$ cat src/rtl/sata_dma_pkg.sv
// rtl/sata_dma_pkg.sv - shared types and helpers for the SATA DMA receive path
package sata_dma_pkg;

  typedef enum logic {HEAD, BODY} hstrip_state_t;

  function automatic int unsigned clamp_len(input int unsigned len, input int unsigned max_len);
    return (len > max_len) ? max_len : len;
  endfunction

endpackage

$ cat src/rtl/sata_stream_skid.sv
// rtl/sata_stream_skid.sv - 2-entry registered skid buffer with val/rdy on both sides
module sata_stream_skid #(
  parameter int WIDTH = 34
) (
  input  logic             clk,
  input  logic             reset_n,
  input  logic [WIDTH-1:0] i_wr_dat,
  input  logic             i_wr_val,
  output logic             o_wr_rdy,
  output logic [WIDTH-1:0] o_rd_dat,
  output logic             o_rd_val,
  input  logic             i_rd_rdy
);

  logic [WIDTH-1:0] r_mem [2];
  logic             r_wp;
  logic             r_rp;
  logic [1:0]       r_cnt;
  logic             w_push;
  logic             w_pop;

  // Ready comes from the occupancy register only, so it never sees i_rd_rdy.
  assign o_wr_rdy = (r_cnt != 2'd2);
  assign o_rd_val = (r_cnt != 2'd0);
  assign o_rd_dat = r_mem[r_rp];
  assign w_push   = i_wr_val & o_wr_rdy;
  assign w_pop    = o_rd_val & i_rd_rdy;

  always_ff @(posedge clk) begin
    if (!reset_n) begin
      r_mem[0] <= '0;
      r_mem[1] <= '0;
      r_wp     <= 1'b0;
      r_rp     <= 1'b0;
      r_cnt    <= 2'd0;
    end else begin
      if (w_push) begin
        r_mem[r_wp] <= i_wr_dat;
        r_wp        <= ~r_wp;
      end
      if (w_pop) begin
        r_rp <= ~r_rp;
      end
      case ({w_push, w_pop})
        2'b10:   r_cnt <= r_cnt + 2'd1;
        2'b01:   r_cnt <= r_cnt - 2'd1;
        default: r_cnt <= r_cnt;
      endcase
    end
  end

endmodule

$ cat src/rtl/sata_dma_rx_head_stripper.sv
// rtl/sata_dma_rx_head_stripper.sv - strips 0..HWORDS_MAX leading header words per RX frame
module sata_dma_rx_head_stripper
  import sata_dma_pkg::*;
#(
  parameter int DWIDTH     = 32,
  parameter int HWORDS_MAX = 8,
  parameter int LWIDTH     = $clog2(HWORDS_MAX+1)
) (
  input  logic                         clk,
  input  logic                         reset_n,
  input  logic [LWIDTH-1:0]            hdr_len,
  input  logic [DWIDTH-1:0]            i_dat,
  input  logic                         i_val,
  input  logic                         i_eop,
  input  logic                         i_err,
  output logic                         i_rdy,
  output logic [DWIDTH-1:0]            o_dat,
  output logic                         o_val,
  output logic                         o_eop,
  output logic                         o_err,
  input  logic                         o_rdy,
  output logic [HWORDS_MAX*DWIDTH-1:0] hdr_dat,
  output logic                         hdr_vld,
  output logic                         short_err
);

  hstrip_state_t               r_state;
  logic [LWIDTH-1:0]           r_cnt;
  logic [LWIDTH-1:0]           r_len_q;
  logic                        r_err_acc;
  logic                        r_hdr_vld;
  logic                        r_short_err;
  logic [HWORDS_MAX*DWIDTH-1:0] r_hdr_dat;

  logic                        w_first;
  logic [LWIDTH-1:0]           w_len_now;
  logic [LWIDTH-1:0]           w_len_eff;
  logic [LWIDTH-1:0]           w_cnt_inc;
  logic                        w_last_hdr;
  logic                        w_pay;
  logic                        w_acc;
  logic                        w_push;
  logic                        w_skid_rdy;
  logic [DWIDTH+1:0]           w_skid_in;
  logic [DWIDTH+1:0]           w_skid_out;

  assign w_first    = (r_state == HEAD) && (r_cnt == '0);
  assign w_len_now  = LWIDTH'(clamp_len(32'(hdr_len), HWORDS_MAX));
  assign w_len_eff  = w_first ? w_len_now : r_len_q;
  assign w_cnt_inc  = r_cnt + LWIDTH'(1);
  assign w_last_hdr = (w_cnt_inc == w_len_eff);
  // A zero-length header makes the first word a payload word, so it must obey skid ready.
  assign w_pay      = (r_state == BODY) || (w_first && (w_len_now == '0));
  assign i_rdy      = w_pay ? w_skid_rdy : 1'b1;
  assign w_acc      = i_val & i_rdy;
  assign w_push     = w_acc & w_pay;
  assign w_skid_in  = {i_eop, i_err | (i_eop & r_err_acc), i_dat};

  assign hdr_vld    = r_hdr_vld | (reset_n & w_push & w_first);
  assign short_err  = r_short_err;
  assign hdr_dat    = r_hdr_dat;
  assign o_dat      = w_skid_out[DWIDTH-1:0];
  assign o_err      = w_skid_out[DWIDTH];
  assign o_eop      = w_skid_out[DWIDTH+1];

  always_ff @(posedge clk) begin
    if (!reset_n) begin
      r_state     <= HEAD;
      r_cnt       <= '0;
      r_len_q     <= '0;
      r_err_acc   <= 1'b0;
      r_hdr_vld   <= 1'b0;
      r_short_err <= 1'b0;
      r_hdr_dat   <= '0;
    end else begin
      r_hdr_vld   <= 1'b0;
      r_short_err <= 1'b0;
      if (w_acc) begin
        if (w_first) begin
          r_len_q <= w_len_now;
        end
        if (w_pay) begin
          if (i_eop) begin
            r_state   <= HEAD;
            r_err_acc <= 1'b0;
          end else begin
            r_state <= BODY;
          end
        end else begin
          for (int k = 0; k < HWORDS_MAX; k++) begin
            if (r_cnt == LWIDTH'(k)) begin
              r_hdr_dat[k*DWIDTH +: DWIDTH] <= i_dat;
            end
          end
          if (i_eop) begin
            r_cnt       <= '0;
            r_err_acc   <= 1'b0;
            r_hdr_vld   <= w_last_hdr;
            r_short_err <= ~w_last_hdr;
          end else if (w_last_hdr) begin
            r_state   <= BODY;
            r_cnt     <= '0;
            r_hdr_vld <= 1'b1;
            r_err_acc <= r_err_acc | i_err;
          end else begin
            r_cnt     <= w_cnt_inc;
            r_err_acc <= r_err_acc | i_err;
          end
        end
      end
    end
  end

  sata_stream_skid #(
    .WIDTH(DWIDTH+2)
  ) u_skid (
    .clk     (clk),
    .reset_n (reset_n),
    .i_wr_dat(w_skid_in),
    .i_wr_val(w_push),
    .o_wr_rdy(w_skid_rdy),
    .o_rd_dat(w_skid_out),
    .o_rd_val(o_val),
    .i_rd_rdy(o_rdy)
  );

endmodule

$ cat config.mk
export PLATFORM = ihp-sg13g2
export DESIGN_NAME = sata_dma_rx_head_stripper
export DESIGN_NICKNAME = d
export VERILOG_FILES = /design/src/rtl/sata_dma_pkg.sv /design/src/rtl/sata_stream_skid.sv /design/src/rtl/sata_dma_rx_head_stripper.sv
export SDC_FILE = /design/constraint.sdc
export NUM_CORES = 1
export LEC_CHECK = 0
export ABC_AREA = 0
export BUFFER_PORTS_ARGS = -buffer_cell sg13g2_buf_2
export CAP_MARGIN = 10
export CORE_ASPECT_RATIO = 1.25
export CORE_MARGIN = 35
export CORE_UTILIZATION = 30
export DETAILED_ROUTE_END_ITERATION = 10
export GPL_TIMING_DRIVEN = 0
export SYNTH_ARGS = -nofsm -noshare
export SYNTH_HDL_FRONTEND = slang
export SYNTH_SLANG_ARGS = --single-unit
$ cat constraint.sdc
create_clock -name clk -period 1.85 [get_ports clk]
set_clock_uncertainty 0.15 [all_clocks]
set_input_delay 0 -clock clk [delete_from_list [all_inputs] [get_ports clk]]
set_output_delay 0 -clock clk [all_outputs]
set_load 0.005 [all_outputs]
==> reports/metrics.yaml, run 1 <==
placement:
  place_area_mm2: 0.0338
  place.gp.congestion: 0.583
  detailedPlacementHpwl_mm: 79.1
  port-buffer-count: 331
synth:
  netlist_instances: 1566
  synth.yosys.seq_area_share_pct: 61.2
  avgSynthCellArea_um2: 17.4
  syn_area_mm2: 0.0273
  synth.top_cells.by_area: "sg13g2_dfrbpq_1, sg13g2_a21oi_1, sg13g2_nor2_1, sg13g2_nand2_1, sg13g2_or2_1"
  unique_masters_post_synth: 30
  synth_seq_cells: 341
  yosysTopAreaCell: "sg13g2_dfrbpq_1"
  synth_top_area_share_pct: 61.2
  yosys_warnings: 1
floorplan:
  std_cell_rows: 88
  coreArea_mm2: 0.0897
  die_area_mm2: 0.138
  floorplan.io_pins: 336
  start_util_pct: 30.4
  die_height_um: 407
  fp.dieW_um: 340
  tap_cells: 0
clock_network:
  root_driver: "sg13g2_buf_16"
  clkTransAtPathRegs_ps: 30
  numClockSinks: 341
  cts_inserted_buffers: 52
  htree_levels: 3
  cts_tree: "built"
  clk-insertion-delay-late_ps: 290
  clock_tree.buffer_depth: 3
grt:
  grt_max_degree: 9
  grt_pass1_vias: 14200
  grt_pass1_wl_mm: 132
  grt_use_metal4_pct: 0.136
  gr_layer_usage_metal3_pct: 15.7
  groute.layer.metal2.usage_pct: 20.5
  total_gr_overflow: 0
  top_usage_layer: "Metal2"
  antenna_violations_before_repair: 0
  globalRouteTotalUtil_pct: 8.98
final_layout:
  final_net_count: 2530
  mostFrequentLayoutCell: "sg13g2_buf_2"
  area.sequential_mm2: 0.0167
  multiInputGateArea_mm2: 0.00927
  share_of_final_layout_standard_cells_stronger_than_drive_strength_1_pct: 20.8
  mostFrequentLayoutCells: "sg13g2_buf_2, sg13g2_dfrbpq_1, sg13g2_tiehi"
  fillers: 5500
  area_growth_syn_to_layout_pct: 38.5
  antenna-diode-count: 0
  final_design_area_no_fill_mm2: 0.0378
setup_path:
  worst-setup-path-type: "in2reg"
  timing.critical_path.slowest_cell_delay_ps: 360
  timing.critical_path.required_ps: 1850
  crit_buf_inv: 7
  biggest_fanout_along_the_worst_timing_path: 8
  crit_chain: "dlygate4sd3_1, buf_1, nor4_1, nand3_1, buf_4, a21oi_2, buf_8, a21oi_1, buf_2, buf_2, buf_1, nand2_1, o21ai_1"
  cpLargestDelayFamily: "buffers and inverters"
  setup.worst_path.start_class: "input port"
  kind_of_capture_point_of_the_worst_setup_path: "flop"
  worst-endpoint-arrival_ps: 1800
  timing.critical_path.slowest_stage_cell: "sg13g2_dlygate4sd3_1"
sta:
  max_freq_mhz: 555
  report.final.slew_viol_count: 0
  post-route-min-period_ps: 1800
  rsz0062_at_grt: "no"
  hold_ws_ps: 99.4
  hold_viol: 0
  final.period_utilization_pct: 97.5
  max_slew_margin_pct: 80.8
  number_of_max_fanout_violations_in_the_final_report: 0
  number_of_endpoints_failing_setup_at_the_final_stage: 0
  worst_tran_pin_value_ps: 480
worst_hold_path:
  worstHoldPathType: "in2reg"
route:
  drt-vias-per-instance: 5.54
  post_drt_wl_per_cell_um: 39.2
  route.final.wire_length_mm: 97.6
  drt-pass1-iter-count: 4
  ant_nets: 0
  drtIter0Drc: 785
  via_count: 13800
  drcViolationCount: 0
pwr:
  worst_vdd_ir_v: 0.00730
  power.static_leakage_uw: 3.47
  power.density_mw_per_mm2: 476
outcome:
  status: "complete, no violations"
job:
  maxCapViolCount: 0
-- metal layers --
layer	wire length, µm	share of wire (%)	vias to the layer above
Metal5	74	0.076	-
Metal4	2800	2.9	10
Metal3	47900	49	379
Metal2	46800	48	6490
Metal1	-	-	6924
-- worst min-delay path, stage by stage --
cell and delay [ps]:
sg13g2_buf_1 80, sg13g2_buf_1 190, sg13g2_buf_1 130, sg13g2_nand3_1 50
sg13g2_o21ai_1 40
-- kinds of logic after synthesis --
logic type      after synthesis  share of synthesized area (%)
flops                       341                           61.2
other cells                   1                         0.0266
xor+xnor                      4                          0.213
compound gates              352                           11.8
mux                          40                           2.66
buf+inv                     165                           4.92
simple gates                663                           19.1
-- stage by stage --
step | utilization [%] | setup TNS [ps] | cells | total power (µW) | worst slack (ps)
2_1_floorplan | - | 0 | 1906 | 10700 | 343
3_3_place_gp | 36.5 | -393 | 2237 | 11000 | -50.3
3_5_place_dp | 37.7 | -104250 | 2380 | 11100 | -798
4_1_cts | 41.9 | 0 | 2488 | 18000 | 2.18
5_1_grt | 42.1 | 0 | 2492 | 18400 | 2.04
6_report | 42.1 | 0 | 2492 | 18000 | 47.0
-- cells in the mapped netlist --
cell	instances
sg13g2_nand3b_1	5
sg13g2_xnor2_1	3
sg13g2_nor4_1	4
sg13g2_a21oi_2	1
sg13g2_nand4_1	2
sg13g2_buf_8	4
sg13g2_mux2_1	40
sg13g2_or2_1	100
sg13g2_nor2_1	332
sg13g2_a21oi_1	266
sg13g2_o21ai_1	77
sg13g2_a22oi_1	2
sg13g2_xor2_1	1
sg13g2_nand2_1	137
sg13g2_tiehi	1
sg13g2_buf_4	13
sg13g2_and4_1	3
sg13g2_and2_1	9
sg13g2_buf_2	32
sg13g2_a21o_1	2
sg13g2_or4_1	2
sg13g2_dfrbpq_1	341
sg13g2_buf_1	77
sg13g2_nor2b_1	8
sg13g2_inv_1	39
sg13g2_nand2b_1	8
sg13g2_nor3_2	1
sg13g2_nor3_1	3
sg13g2_a221oi_1	4
sg13g2_nand3_1	49
-- report_power, final --
| part | total, µW | internal (µW) | switching [µW] |
|---|---|---|---|
| registers | 10200 | 10100 | 39.9 |
| clock network | 6870 | 4520 | 2350 |
| logic | 931 | 317 | 614 |
| total | 18000 | 15000 | 3010 |
-- final cells by class --
cell class / count / share of cell area, %
Inverter: 39 / 0.562
Multi-Input combinational cell: 1059 / 24.5
Clock buffer: 58 / 6.90
Buffer: 122 / 3.14
Tie cell: 341 / 6.55
Timing Repair Buffer: 532 / 14.1
Sequential cell: 341 / 44.2
-- state kept, by name, summed over array words and instances (netlist names), named ones only --
name,count
r_state,1
r_hdr_vld,1
u_skid.r_wp,1
u_skid.r_rp,1
r_err_acc,1
r_cnt,4
r_len_q,4
u_skid.r_cnt,2
short_err,1
u_skid.r_mem,68
hdr_dat,256
-- final timing paths --
path / startpoint / end / slack (ps) / depth (start not counted)
hold reg to reg: u_skid.r_mem[0][7] / u_skid.r_mem[0][7] / 130 / 2
setup reg to reg: r_cnt[2] / hdr_dat[130] / 70 / 10
hold / removal: reset_n / u_skid.r_mem[1][9] / 100 / 5
setup / recovery: hdr_len[3] / u_skid.r_mem[0][3] / 50 / 13
-- repair_timing --
item,in CTS,in global routing
hold buffers,44,0
setup buffers,8,6
hold endpoints to repair,84,0
gates resized for setup,101,35
pin swaps,4,4
endpoints found under the setup margin,309,258
No activity file was read; power rests on OpenSTA's default activity.
==> run 2, diff against run 1 <==
- PLACE_DENSITY: default -> 0.46
- RECOVER_POWER: default -> 100
==> run 2 against run 1 <==
First-iteration DRC count is 18% lower. Critical path depth is 1 higher. Critical endpoint is now hdr_dat[108]. Sequential power about the same. Total power grew 0.26%.
==> reports/metrics.yaml, run 2 (synthesis gave the netlist of run 1 again) <==
grt:
  grt_use_metal4_pct: 0.0121  # -0.12 points
  grt_pass1_vias: 14100  # -0.59%
  grt_pass1_wl_mm: 132  # -0.33%
  total_gr_overflow: 0  # unchanged
  gr_layer_usage_metal3_pct: 15.8  # +0.097 points
  globalRouteTotalUtil_pct: 8.96  # -0.020 points
  grt_max_degree: 9  # unchanged
  top_usage_layer: "Metal2"
  groute.layer.metal2.usage_pct: 20.4  # -0.085 points
  antenna_violations_before_repair: 1  # +1
clock_network:
  htree_levels: 3  # unchanged
  clk-insertion-delay-late_ps: 290  # about the same
  cts_tree: "built"
  clock_tree.buffer_depth: 3  # unchanged
  root_driver: "sg13g2_buf_16"
  cts_inserted_buffers: 52  # unchanged
  clkTransAtPathRegs_ps: 30  # about the same
  numClockSinks: 341  # unchanged
sta:
  hold_viol: 0  # unchanged
  finalWorstSetupSlack_ps: 108  # +60.8 ps
  worst_tran_pin_value_ps: 457  # -23.6 ps
  final.period_utilization_pct: 94.2  # -3.3 points
  number_of_endpoints_failing_setup_at_the_final_stage: 0  # unchanged
  max_freq_mhz: 574  # +3.5%
  post-route-min-period_ps: 1740  # -60.8 ps
  fin_tns_setup_ps: 0  # unchanged
  hold_ws_ps: 68.8  # -30.6 ps
  number_of_max_fanout_violations_in_the_final_report: 0  # unchanged
  max_slew_margin_pct: 81.8  # +0.94 points
  report.final.slew_viol_count: 0  # unchanged
route:
  drt-pass1-iter-count: 5  # +1
  drt-vias-per-instance: 5.37  # -3.1%
  ant_nets: 0  # unchanged
  route.final.wire_length_mm: 97.3  # -0.28%
  drtIter0Drc: 645  # -18%
  drcViolationCount: 0  # unchanged
  post_drt_wl_per_cell_um: 38.9  # -0.64%
  via_count: 13400  # -2.7%
pwr:
  power_uw: 18000  # +0.26%
  power.static_leakage_uw: 3.45  # -0.50%
  power.density_mw_per_mm2: 483  # +1.5%
  worst_vdd_ir_v: 0.00974  # +33%
job:
  maxCapViolCount: 0  # unchanged
setup_path:
  timing.critical_path.slowest_stage_cell: "sg13g2_dlygate4sd3_1"
  worst-endpoint-arrival_ps: 1750  # -50 ps
  r2r_setup_slack_ps: 110  # +40 ps
  worstSetupEndpoint: "hdr_dat[108]"
  biggest_fanout_along_the_worst_timing_path: 8  # unchanged
  timing.critical_path.required_ps: 1850  # about the same
  worst-setup-path-type: "in2reg"
  setup.worst_path.start_class: "input port"
  crit_chain: "dlygate4sd3_1, buf_1, nor4_1, nand3_1, buf_4, and2_1, buf_8, nand3_1, buf_4, buf_8, buf_2, buf_2, nand2_1, a21oi_1"
  setup.worst_path.start: "hdr_len[3]"
  r2r-start: "r_cnt[0]"
  kind_of_capture_point_of_the_worst_setup_path: "flop"
  r2r_cells: 14  # +4
  timing.critical_path.slowest_cell_delay_ps: 360  # about the same
  worstReg2RegEnd: "hdr_dat[108]"
floorplan:
  start_util_pct: 30.4  # unchanged
  coreArea_mm2: 0.0897  # unchanged
  std_cell_rows: 88  # unchanged
  fp.dieW_um: 340  # unchanged
  tap_cells: 0  # unchanged
  floorplan.io_pins: 336  # unchanged
  die_area_mm2: 0.138  # unchanged
  die_height_um: 407  # unchanged
final_layout:
  antenna-diode-count: 0  # unchanged
  largest_reg_flops: 256  # unchanged
  share_of_final_layout_standard_cells_stronger_than_drive_strength_1_pct: 8.80  # -12 points
  mostFrequentLayoutCell: "sg13g2_buf_1"
  area_growth_syn_to_layout_pct: 36.7
  fillers: 5643  # +2.6%
  mostFrequentLayoutCells: "sg13g2_buf_1, sg13g2_dfrbpq_1, sg13g2_tiehi"
  final_design_area_no_fill_mm2: 0.0373  # -1.2%
  final_net_count: 2539  # +0.36%
placement:
  port-buffer-count: 331  # unchanged
  pre_cts_slack_ps: -757  # +40.6 ps
  detailedPlacementHpwl_mm: 79.4  # +0.35%
  place.gp.congestion: 0.569  # -2.4%
  place_area_mm2: 0.0338  # unchanged
worst_hold_path:
  worstHoldPathType: "in2reg"
outcome:
  status: "complete, no violations"
run 2: worst min path at each step:
stage          depth (start not counted)  startpoint             endpoint  slack [ps]
6_report                               5     reset_n  u_skid.r_mem[1][25]          70
4_1_cts                                5     reset_n  u_skid.r_mem[1][25]          20
3_3_place_gp                           3       i_err            r_err_acc          50
5_1_grt                                5     reset_n   u_skid.r_mem[1][0]          50
3_5_place_dp                           3       i_err            r_err_acc          60
2_1_floorplan                          2       i_err            r_err_acc         -30
run 2: repair_timing:
action	in CTS	in global routing
hold endpoints to repair	85	0
pin swaps	3	7
setup buffers	7	14
gates resized for setup	98	52
hold buffers	44	0
endpoints found under the setup margin	317	268
cloned	0	0
run 2: area by class of cell:
cell class / instances / area, µm² / area share, %
timing repair buffer: 539 / 4780 / 12.8
clock buffer: 58 / 2610 / 6.99
buffer: 124 / 1270 / 3.39
sequential: 341 / 16700 / 44.8
tie: 341 / 2470 / 6.63
multi-input combinational: 1059 / 9280 / 24.9
inverter: 39 / 212 / 0.569
run 2: routing by layer:
layer   up-vias  wire length (µm)
Metal5        -                 5
Metal1     6943                 -
Metal4        2               855
Metal2     6324             48500
Metal3      157             47900
run 2: stage by stage:
stage / util (%) / std cells
detailed placement: 37.7 / 2380
CTS: 41.9 / 2488
global placement: 36.5 / 2237
floorplan: - / 1906
global route: 41.6 / 2501
finish: 41.6 / 2501
run 2: power breakdown:
group | internal [µW] | switching, µW
Combinational | 316 | 612
Sequential | 10100 | 41.4
Clock | 4520 | 2400
Total | 15000 | 3050
run 2: critical path: cells and delay by family:
family                 cells  cell delay [ps]
buffers and inverters      8             1140
AND/OR/NAND/NOR            5              520
AO/OA/AOI/OAI              1               70
==> run 3, diff against run 2 <==
- SYNTH_HIERARCHICAL: default -> 1
==> run 3 against run 2 <==
First-iteration DRC count decreased by 40%. Critical endpoint is now hdr_dat[99]. Total power rose by 0.48%. Non-clock buffer count down 40. Via count decreased by 14%. Largest power group unchanged.
==> reports/metrics.yaml, run 3 <==
outcome:
  status: "complete, no violations"
floorplan:
  std_cell_rows: 92  # +4.5%
  tap_cells: 0  # unchanged
  coreArea_mm2: 0.0977  # +8.8%
  fp.dieW_um: 351  # +3.3%
  die_area_mm2: 0.148  # +6.8%
  floorplan.io_pins: 336  # unchanged
  die_height_um: 421  # +3.4%
  start_util_pct: 30.3  # -0.098 points
setup_path:
  crit_buf_inv: 6  # -2
  timing.critical_path.slowest_stage_cell: "sg13g2_nor4_2"
  timing.critical_path.required_ps: 1870  # +20 ps
  worst-setup-path-type: "reg2reg"
  crit_chain: "buf_8, nor4_2, and2_1, buf_8, a21oi_2, buf_8, nand3_1, buf_8, buf_16, buf_2, mux2_1, and2_1"
  worstReg2RegEnd: "hdr_dat[99]"
  r2r-start: "r_cnt[2]"
  biggest_fanout_along_the_worst_timing_path: 8  # unchanged
  worst-endpoint-arrival_ps: 1790  # +40 ps
  kind_of_capture_point_of_the_worst_setup_path: "flop"
  r2r_setup_slack_ps: 80  # -30 ps
  timing.critical_path.slowest_cell_delay_ps: 230  # -130 ps
  setup.worst_path.start_class: "flop"
  critPathMostFrequentCell: "sg13g2_buf_8"
  r2r_cells: 12  # -2
  cpLargestDelayFamily: "buffers and inverters"
pwr:
  switchingPower_uw: 2990  # -2.1%
  power.share.combinational_pct: 5.7  # +0.6 points
  power_switching_share_pct: 16.5  # -0.43 points
  power_uw: 18100  # +0.48%
  power.density_mw_per_mm2: 461  # -4.6%
  worst_vdd_ir_v: 0.00536  # -45%
  p_seq_share_pct: 56.1  # -0.4 points
  clkPwrFrac_pct: 38.2  # -0.2 points
  power.static_leakage_uw: 3.88  # +13%
  internal_power_uw: 15100  # +1.0%
clock_network:
  clkTransAtPathRegs_ps: 30  # about the same
  clk-insertion-delay-late_ps: 290  # about the same
  cts_inserted_buffers: 52  # unchanged
  root_driver: "sg13g2_buf_16"
  clock_tree.buffer_depth: 3  # unchanged
  cts_tree: "built"
  htree_levels: 3  # unchanged
  numClockSinks: 341  # unchanged
synth:
  avgSynthCellArea_um2: 22.0  # +26%
  commonest_register_cell_after_synthesis: "sg13g2_dfrbpq_1"
  yosysTopAreaCell: "sg13g2_dfrbpq_1"
  synthTopCellsByCount: "sg13g2_dfrbpq_1, sg13g2_and2_1, sg13g2_mux2_1, sg13g2_buf_2, sg13g2_a21oi_1"
  synth_seq_cells: 341  # unchanged
  count_leader_synth: "sg13g2_dfrbpq_1"
  synth.top_cells.by_area: "sg13g2_dfrbpq_1, sg13g2_mux2_1, sg13g2_and2_1, sg13g2_buf_16, sg13g2_buf_2"
  syn_area_mm2: 0.0296  # +8.5%
  unique_masters_post_synth: 36  # +20%
  yosys_warnings: 4  # +3
  synth.yosys.seq_area_share_pct: 56.4  # -4.8 points
  synth_top_area_share_pct: 56.4  # -4.8 points
  netlist_instances: 1349  # -14%
route:
  route.final.wire_length_mm: 89.5  # -8.0%
  drcViolationCount: 0  # unchanged
  post_drt_wl_per_cell_um: 40.0  # +2.9%
  ant_nets: 0  # unchanged
  drtIter0Drc: 385  # -40%
  drt-pass1-iter-count: 4  # -1
  via_count: 11500  # -14%
  drt-vias-per-instance: 5.14  # -4.2%
sta:
  worst_tran_pin_value_ps: 431  # -25.5 ps
  final.period_utilization_pct: 95.7  # +1.5 points
  max_freq_mhz: 565  # -1.6%
  number_of_max_fanout_violations_in_the_final_report: 0  # unchanged
  hold_viol: 0  # unchanged
  finalWorstSetupSlack_ps: 79.8  # -28.1 ps
  report.final.slew_viol_count: 0  # unchanged
  post-route-min-period_ps: 1770  # +28.1 ps
  max_slew_margin_pct: 82.8  # +1.0 points
  number_of_endpoints_failing_setup_at_the_final_stage: 0  # unchanged
  rsz0062_at_grt: "yes"
worst_hold_path:
  worst_hold_path.num_cells: 4  # -1
  hold_path.startpoint: "reset_n"
  min_to: "u_skid/r_mem[0][4]"
  worstHoldPathType: "in2reg"
final_layout:
  share_of_final_layout_standard_cells_stronger_than_drive_strength_1_pct: 12.0  # +3.2 points
  final_design_area_no_fill_mm2: 0.0393  # +5.3%
  final_net_count: 2275  # -10%
  utilization_pct: 40.2  # -1.3 points
  antenna-diode-count: 0  # unchanged
  non_filler_cells_in_the_finished_layout: 2237  # -11%
  area_growth_syn_to_layout_pct: 32.7
  largest_reg_flops: 256  # unchanged
  mostFrequentLayoutCells: "sg13g2_buf_1, sg13g2_tiehi, sg13g2_dfrbpq_1"
  mostFrequentLayoutCell: "sg13g2_buf_1"
placement:
  place.gp.congestion: 0.572  # +0.51%
  place_inst: 2102  # -12%
  detailedPlacementHpwl_mm: 71.8  # -9.6%
  pre_cts_slack_ps: -592  # +165 ps
  place_area_mm2: 0.0357  # +5.5%
  port-buffer-count: 333  # +0.60%
grt:
  grt_max_degree: 9  # unchanged
  grt_pass1_wl_mm: 121  # -7.8%
  globalRouteTotalUtil_pct: 7.79  # -1.2 points
  grt_pass1_vias: 13000  # -7.6%
  total_gr_overflow: 0  # unchanged
  antenna_violations_before_repair: 0  # -1
job:
  maxCapViolCount: 0  # unchanged
[run 3: changes by cell type after synthesis, moves of 33 or more]
cell	delta
sg13g2_nand2_1	-100
sg13g2_o21ai_1	-67
sg13g2_a21oi_1	-221
sg13g2_mux2_1	+283
sg13g2_nand3_1	-35
sg13g2_and2_1	+321
sg13g2_nand2b_1	+33
sg13g2_buf_1	-34
sg13g2_nor2_1	-320
sg13g2_or2_1	-98
[run 3: cell families (layout without fill, tap and decap cells)]
logic type	Yosys count	after routing	synth area share, %
buffers and inverters	141	690	6.69
XOR/XNOR	2	2	0.0980
other	2	341	0.0490
flip-flops	341	341	56.4
AND/OR/NAND/NOR	465	465	14.3
AO/OA/AOI/OAI	70	70	2.33
multiplexers	328	328	20.1
[run 3: worst reg2reg max path, stage delays in order (launching register included)]
cell and delay, ps:
sg13g2_dfrbpq_1 180, sg13g2_buf_8 80, sg13g2_nor4_2 230, sg13g2_and2_1 160
sg13g2_buf_8 80, sg13g2_a21oi_2 80, sg13g2_buf_8 110, sg13g2_nand3_1 60
sg13g2_buf_8 130, sg13g2_buf_16 100, sg13g2_buf_2 80, sg13g2_mux2_1 150
sg13g2_and2_1 80
[run 3: final cells by class]
cell class                      instances  area, µm²
Buffer                                129       1840
Inverter                                9       50.8
Fill cell                            6074      58300
Multi-Input combinational cell        865      10900
Clock buffer                           58       2610
Tie cell                              341       2470
Sequential cell                       341      16700
Timing Repair Buffer                  494       4700
[run 3: through the flow]
step	hold slack (ps)	setup TNS (ps)
2_1_floorplan	-33.1	0
3_3_place_gp	53.5	-10750
3_5_place_dp	58.8	-60920
4_1_cts	14.7	0
5_1_grt	41.0	-477
6_report	27.7	0
[run 3: power by group through the flow]
stage          clock network (µW)  registers, µW  logic, µW
2_1_floorplan                   0          10200        547
3_3_place_gp                    0          10200        899
3_5_place_dp                    0          10300        942
4_1_cts                      7010          10200       1040
5_1_grt                      7300          10200       1150
6_report                     6910          10200       1030
[run 3: what timing repair did]
action | 4_1_cts | 5_1_grt
endpoints found under the hold margin | 213 | 0
setup buffers | 11 | 24
hold buffers | 45 | 0
resized for setup | 59 | 37
pin swaps | 4 | 4
setup endpoints to repair | 209 | 243
[run 3: metal layers]
| layer | wire length [µm] | GRT usage (%) |
|---|---|---|
| Metal2 | 41100 | 16.2 |
| Metal3 | 48200 | 15.0 |
| Metal4 | 233 | 0 |
| Metal5 | 0 | 0 |
[run 3: worst max path at each step]
stage	startpoint	end	slack [ps]	depth (start not counted)
6_report	r_cnt[2]	hdr_dat[99]	80	12
5_1_grt	r_cnt[2]	hdr_dat[106]	-40	12
4_1_cts	r_cnt[1]	hdr_dat[241]	4	11
3_5_place_dp	r_cnt[3]	u_skid/r_mem[0][21]	-590	12
3_3_place_gp	r_cnt[3]	u_skid/r_mem[0][28]	-180	8
2_1_floorplan	r_cnt[2]	u_skid/r_mem[0][0]	270	10
